==> src/rtl/pipe_pkg.sv <==
// rtl/pipe_pkg.sv - shared definitions for the core's elastic pipeline stage registers
//
// Purpose : state encodings for the 2-entry skid-buffer stage, payload widths of
//           the stage boundaries, and a helper mapping a state to its entry count.
// Ports   : none (package)

package pipe_pkg;

  // Stage state; the encoding equals the number of held entries.
  typedef logic [1:0] pipe_state_t;

  localparam logic [1:0] PIPE_ST_EMPTY = 2'd0;  // nothing held
  localparam logic [1:0] PIPE_ST_HALF  = 2'd1;  // main register only
  localparam logic [1:0] PIPE_ST_FULL  = 2'd2;  // main + skid registers

  // Payload widths of the core's stage boundaries.
  localparam int IF_ID_W  = 134;
  localparam int ID_EX_W  = 173;
  localparam int EX_MEM_W = 106;

  // Entries held in a given state; unused encodings report empty.
  function automatic logic [1:0] pipe_state_count(input pipe_state_t st);
    logic [1:0] cnt;
    case (st)
      PIPE_ST_HALF: cnt = 2'd1;
      PIPE_ST_FULL: cnt = 2'd2;
      default:      cnt = 2'd0;
    endcase
    return cnt;
  endfunction

endpackage

==> src/rtl/pipe_sat_counter.sv <==
// rtl/pipe_sat_counter.sv - saturating event counter for pipeline stage statistics
//
// Purpose : counts cycles with inc high, sticking at all-ones; cleared by reset.
// Ports   : clk   in  1      rising-edge clock
//           reset in  1      synchronous, active-high clear
//           inc   in  1      count this cycle
//           count out CNT_W  current count (registered)

module pipe_sat_counter #(
  parameter int CNT_W = 16
) (
  input  logic             clk,
  input  logic             reset,
  input  logic             inc,
  output logic [CNT_W-1:0] count
);

  logic [CNT_W-1:0] count_q;
  logic [CNT_W-1:0] count_d;

  always_comb begin
    count_d = count_q;
    if (inc && (count_q != {CNT_W{1'b1}})) begin
      count_d = count_q + CNT_W'(1);
    end
  end

  always_ff @(posedge clk) begin
    if (reset) begin
      count_q <= '0;
    end else begin
      count_q <= count_d;
    end
  end

  assign count = count_q;

endmodule

==> src/rtl/pipeline_stage_buffer.sv <==
// rtl/pipeline_stage_buffer.sv - elastic valid/ready pipeline register with 2-entry skid buffer
//
// Purpose : stage register between core pipeline stages. Full throughput, one
//           cycle in->out latency, strict FIFO order, flush on redirect. in_ready
//           depends only on the state flop (and reset), so no ready chain forms
//           through consecutive stages.
// Build   : define PIPE_STAGE_STATS_EN to add the stall_count / flush_count ports.
// Ports   : clk         in  1       rising-edge clock
//           reset       in  1       synchronous, active-high reset
//           flush       in  1       discard all held entries (redirect)
//           in_valid    in  1       upstream payload valid
//           in_ready    out 1       stage can accept this cycle
//           in_data     in  DATA_W  upstream payload
//           out_valid   out 1       out_data holds a valid entry
//           out_ready   in  1       downstream accepts this cycle
//           out_data    out DATA_W  oldest held entry (main register)
//           occupancy   out 2       entries held: 0, 1 or 2
//           stall_count out CNT_W   [stats] cycles with out_valid & !out_ready
//           flush_count out CNT_W   [stats] cycles with flush asserted

module pipeline_stage_buffer
  import pipe_pkg::*;
#(
  parameter int                DATA_W     = 134,
  parameter logic [DATA_W-1:0] RESET_DATA = '0,
  parameter int                CNT_W      = 16
) (
  input  logic              clk,
  input  logic              reset,
  input  logic              flush,
  input  logic              in_valid,
  output logic              in_ready,
  input  logic [DATA_W-1:0] in_data,
  output logic              out_valid,
  input  logic              out_ready,
  output logic [DATA_W-1:0] out_data,
  output logic [1:0]        occupancy
`ifdef PIPE_STAGE_STATS_EN
  ,
  output logic [CNT_W-1:0]  stall_count,
  output logic [CNT_W-1:0]  flush_count
`endif
);

  pipe_state_t       state_q, state_d;
  logic [DATA_W-1:0] main_q,  main_d;
  logic [DATA_W-1:0] skid_q,  skid_d;

  logic in_fire;
  logic out_fire;

  // Ready is a pure function of the state flop; reset only forces it low.
  assign in_ready  = (state_q != PIPE_ST_FULL) && !reset;
  assign out_valid = (state_q != PIPE_ST_EMPTY);
  assign out_data  = main_q;
  assign occupancy = pipe_state_count(state_q);

  assign in_fire  = in_valid && in_ready;
  assign out_fire = out_valid && out_ready;

  always_comb begin
    state_d = state_q;
    main_d  = main_q;
    skid_d  = skid_q;

    if (flush) begin
      // Redirect: drop everything, including a beat accepted this cycle.
      // A beat leaving this cycle is still delivered; downstream sees the
      // same flush and decides what to do with it.
      state_d = PIPE_ST_EMPTY;
      main_d  = RESET_DATA;
      skid_d  = RESET_DATA;
    end else begin
      case (state_q)
        PIPE_ST_EMPTY: begin
          if (in_fire) begin
            state_d = PIPE_ST_HALF;
            main_d  = in_data;
          end
        end

        PIPE_ST_HALF: begin
          if (in_fire && out_fire) begin
            // Pass-through: the new beat replaces the one leaving.
            main_d = in_data;
          end else if (in_fire) begin
            // Downstream stalled while we had said ready: park the beat.
            state_d = PIPE_ST_FULL;
            skid_d  = in_data;
          end else if (out_fire) begin
            state_d = PIPE_ST_EMPTY;
          end
        end

        PIPE_ST_FULL: begin
          // in_ready is low here, so only the drain side can move.
          if (out_fire) begin
            state_d = PIPE_ST_HALF;
            main_d  = skid_q;
          end
        end

        default: begin
          // Unreachable encoding: recover to a clean empty stage.
          state_d = PIPE_ST_EMPTY;
          main_d  = RESET_DATA;
          skid_d  = RESET_DATA;
        end
      endcase
    end
  end

  always_ff @(posedge clk) begin
    if (reset) begin
      state_q <= PIPE_ST_EMPTY;
      main_q  <= RESET_DATA;
      skid_q  <= RESET_DATA;
    end else begin
      state_q <= state_d;
      main_q  <= main_d;
      skid_q  <= skid_d;
    end
  end

`ifdef PIPE_STAGE_STATS_EN
  logic stall_inc;

  assign stall_inc = out_valid && !out_ready;

  // Only reset clears the counters; flush does not.
  pipe_sat_counter #(
    .CNT_W (CNT_W)
  ) u_stall_cnt (
    .clk   (clk),
    .reset (reset),
    .inc   (stall_inc),
    .count (stall_count)
  );

  pipe_sat_counter #(
    .CNT_W (CNT_W)
  ) u_flush_cnt (
    .clk   (clk),
    .reset (reset),
    .inc   (flush),
    .count (flush_count)
  );
`else
  // CNT_W only sizes the statistics counters, which this build leaves out.
  if (CNT_W < 1) begin : g_cnt_w_unused
  end
`endif

endmodule

==> config.mk <==
export PLATFORM = ihp-sg13g2
export DESIGN_NAME = pipeline_stage_buffer
export DESIGN_NICKNAME = d
export VERILOG_FILES = /design/src/rtl/pipe_pkg.sv /design/src/rtl/pipe_sat_counter.sv /design/src/rtl/pipeline_stage_buffer.sv
export SDC_FILE = /design/constraint.sdc
export NUM_CORES = 1
export LEC_CHECK = 0
export BUFFER_PORTS_ARGS = -buffer_cell sg13g2_buf_2
export CAP_MARGIN = 5
export CORE_MARGIN = 20
export CORE_UTILIZATION = 25
export DETAILED_ROUTE_END_ITERATION = 16
export SETUP_SLACK_MARGIN = 0.4
export SLEW_MARGIN = 20
export SYNTH_ARGS = -nofsm -noshare
export SYNTH_HDL_FRONTEND = slang
export SYNTH_SLANG_ARGS = --single-unit
export TNS_END_PERCENT = 5
==> constraint.sdc <==
create_clock -name clk -period 2.3 [get_ports clk]
set_input_delay 0.115 -clock clk [delete_from_list [all_inputs] [get_ports clk]]
set_output_delay 0.115 -clock clk [all_outputs]
set_load 0.05 [all_outputs]
==> out/metrics.cfg <==
[sta]
max_freq_mhz=611.2
setup_ws_ns=0.6639
post-route-min-period_ns=1.636
tns_ns=0
drv_fanout=0
setup_viol=0
max_slew_margin_pct=82.12
fin_skew_ns=0.008817
rsz0062_at_grt=no
hold_viol=0
report.final.slew_viol_count=0
min_period_over_period_pct=71.14
tightestPinTransition_ns=0.4484

[clock_network]
h-tree-depth=3
clk_pin_slew_worst_paths_ns=0.02
cts_buffers=43
clock-root-buffer=buf_16
clkLatencyLatePin_ns=0.27
cts.path.max_buffers=3
cts_resized=0
cts_tree=done
clkSinkCount=270
cts_setup_buffers=0

[cells_and_area]
fin_cells=2298
multiInputGateArea_sq_um=11150
seq_area_sq_um=13230
nFillCells=6745
final_core_util_pct=33.40
final_net_count=2432
drive_gt1_share_pct=15.97
antenna_cells=0
area_growth_pct=31.77

[synthesis]
yosys_register_bits=270
synth_top_cell_area_share_pct=49.98
syn_area_per_cell_sq_um=17.62
syn_inst=1502
ys_types=22
synthFlopType=dfrbpq_1
yosysTopAreaCell=dfrbpq_1
syn-cell-area_sq_um=26460
ys_seq_area_share_pct=49.98
ys.warnings.count=1
synth.area.top_cells=dfrbpq_1 50%, mux2_1 9.2%, a21o_1 6.5%, a21oi_1 4.7%, o21ai_1 4.7%

[setup_path]
r2r-end=skid_q[3]$_SDFFE_PP0P_
ff2ff_path_depth=6
worstPathArrival_ns=1.79
worst-setup-path-type=input pin to flip-flop
crit_start=out_ready
cp_max_fo=8
r2r-start=state_q[0]$_SDFFE_PP0P_
rrSetupSlack_ns=0.78
critPathCaptureType=flip-flop
crit_required_ns=2.45
startpoint_type=input pin

[drt]
drc=0
vias=12080
routed-wl-metal4_um=273
ant_nets=0
vias_per_cell=5.258
avgRoutedWirePerCell_um=26.74
metal2_length_um=30030
first_pass_iters=4
dr_wl_metal3_um=31140
drt_wl_total_um=61460
highest_layer=Metal5
drt_iter0_markers=402

[die]
die_w_um=365.4
core_area_sq_um=104400
num_rows=85
die_area_sq_um=133500
initial_core_util_pct=25.35
nWellTaps=0
die_y_um=365.4
io_pins=277

[power_and_ir_drop]
power_density_nw_per_um2=341.4
leakagePower_nw=4557
ir_drop_mv=8.115

[min_path]
holdCritStartpoint=in_data[98]
hold_path.class=input pin to flip-flop
worstHoldEndpoint=skid_q[98]$_SDFFE_PP0P_
whs_path_depth=3

[place]
placedCellCount=2123
dp_hpwl_um=48170
io_buffer_count=276
gp_congestion=0.5495
place_ws_ns=0.6851

[global_routing]
grt_pass1_wl_um=91960
grt.total_usage_pct=5.890
grt-ovfl-total=0
antenna_found_initial=1
grt_pass1_vias=12810
grt_max_degree=9

[flow_run]
max_cap_violations=0

[status]
status=finished, final reports clean

[metrics by stage]
step	hold slack [ns]	total power, mW	instance area [sq um]
CTS	0.002575	11.98	34850
global placement	0.2811	7.208	30600
detailed placement	0.2868	7.210	30600
global route	0.0003273	12.23	34870
finish	0.03306	11.90	34870
floorplan	0.2137	6.984	28420
[power by group]
group	internal [mW]	total (mW)	switching, mW
clock network	3.10	4.61	1.51
registers	6.43	6.46	0.0280
logic	0.393	0.833	0.439
[cell usage in the layout (no fill, tap or decap), drive strengths merged]
cell	synthesis	final
dfrbpq	270	270
nor2b	138	138
nor3	2	2
mux2	134	134
nand2	137	137
and2	1	1
nor2	137	137
nand3	134	134
or2	2	2
nand2b	2	2
dlygate4sd3	0	125
buf	137	538
a21o	135	135
inv	0	1
a21oi	136	136
o21ai	136	136
tiehi	1	270
[Yosys cell counts (3+ instances only)]
cell / n
nor2b_2: 3
nand2_1: 137
mux2_1: 134
buf_2: 31
dfrbpq_1: 270
a21o_1: 135
buf_8: 33
buf_1: 40
buf_4: 25
buf_16: 8
nand3_1: 134
o21ai_1: 136
nor2b_1: 135
nor2_1: 136
a21oi_1: 136
[what timing repair did]
action | CTS | global route
hold buffers | 124 | 1
hold endpoints to repair | 123 | 1
setup endpoints to repair | 0 | 0
[per-layer routing]
metal   up-vias  GRT usage (%)
Metal1     6673              -
Metal2     5336          12.77
Metal3       72          10.91
Metal4        2              0
Metal5        -              0
[state kept, by name (all words and copies together), names as in the netlist]
register  count
state_q       2
out_data    134
skid_q      134
[kinds of logic (layout without fill, tap and decap cells)]
family / count (synthesis) / count (layout) / synth area share, %
flops: 270 / 270 / 49.98
other cells: 1 / 270 / 0.02743
compound gates: 407 / 407 / 15.80
buf+inv: 137 / 664 / 7.844
simple gates: 553 / 553 / 17.15
mux: 134 / 134 / 9.188
[worst max-delay path by stage]
stage / endpoint / slack, ns / depth (start not counted)
global placement: skid_q[29]$_SDFFE_PP0P_ / 0.72 / 6
global route: skid_q[15]$_SDFFE_PP0P_ / 0.49 / 6
floorplan: skid_q[127]$_SDFFE_PP0P_ / 1.16 / 8
detailed placement: skid_q[3]$_SDFFE_PP0P_ / 0.69 / 6
CTS: skid_q[3]$_SDFFE_PP0P_ / 0.64 / 6
finish: out_data[59]$_SDFFE_PP0P_ / 0.66 / 11
[final cells by class]
type                    instances  share of cell area (%)
repair buffers                614                   18.07
tie cells                     270                   5.620
clock buffers                  49                   6.374
multi-input cells            1094                   31.99
flip-flops and latches        270                   37.93
clock inverters                 1                 0.02081
[critical path, cell delays in order]
cell and delay (ns):
dlygate4sd3_1 0.35, buf_2 0.13, buf_1 0.21, buf_1 0.23, buf_1 0.17, buf_1 0.13
buf_1 0.17, nor2b_1 0.06, a21oi_1 0.07, nor2_1 0.05, a21o_1 0.11
(Power assumes the default switching activity.)
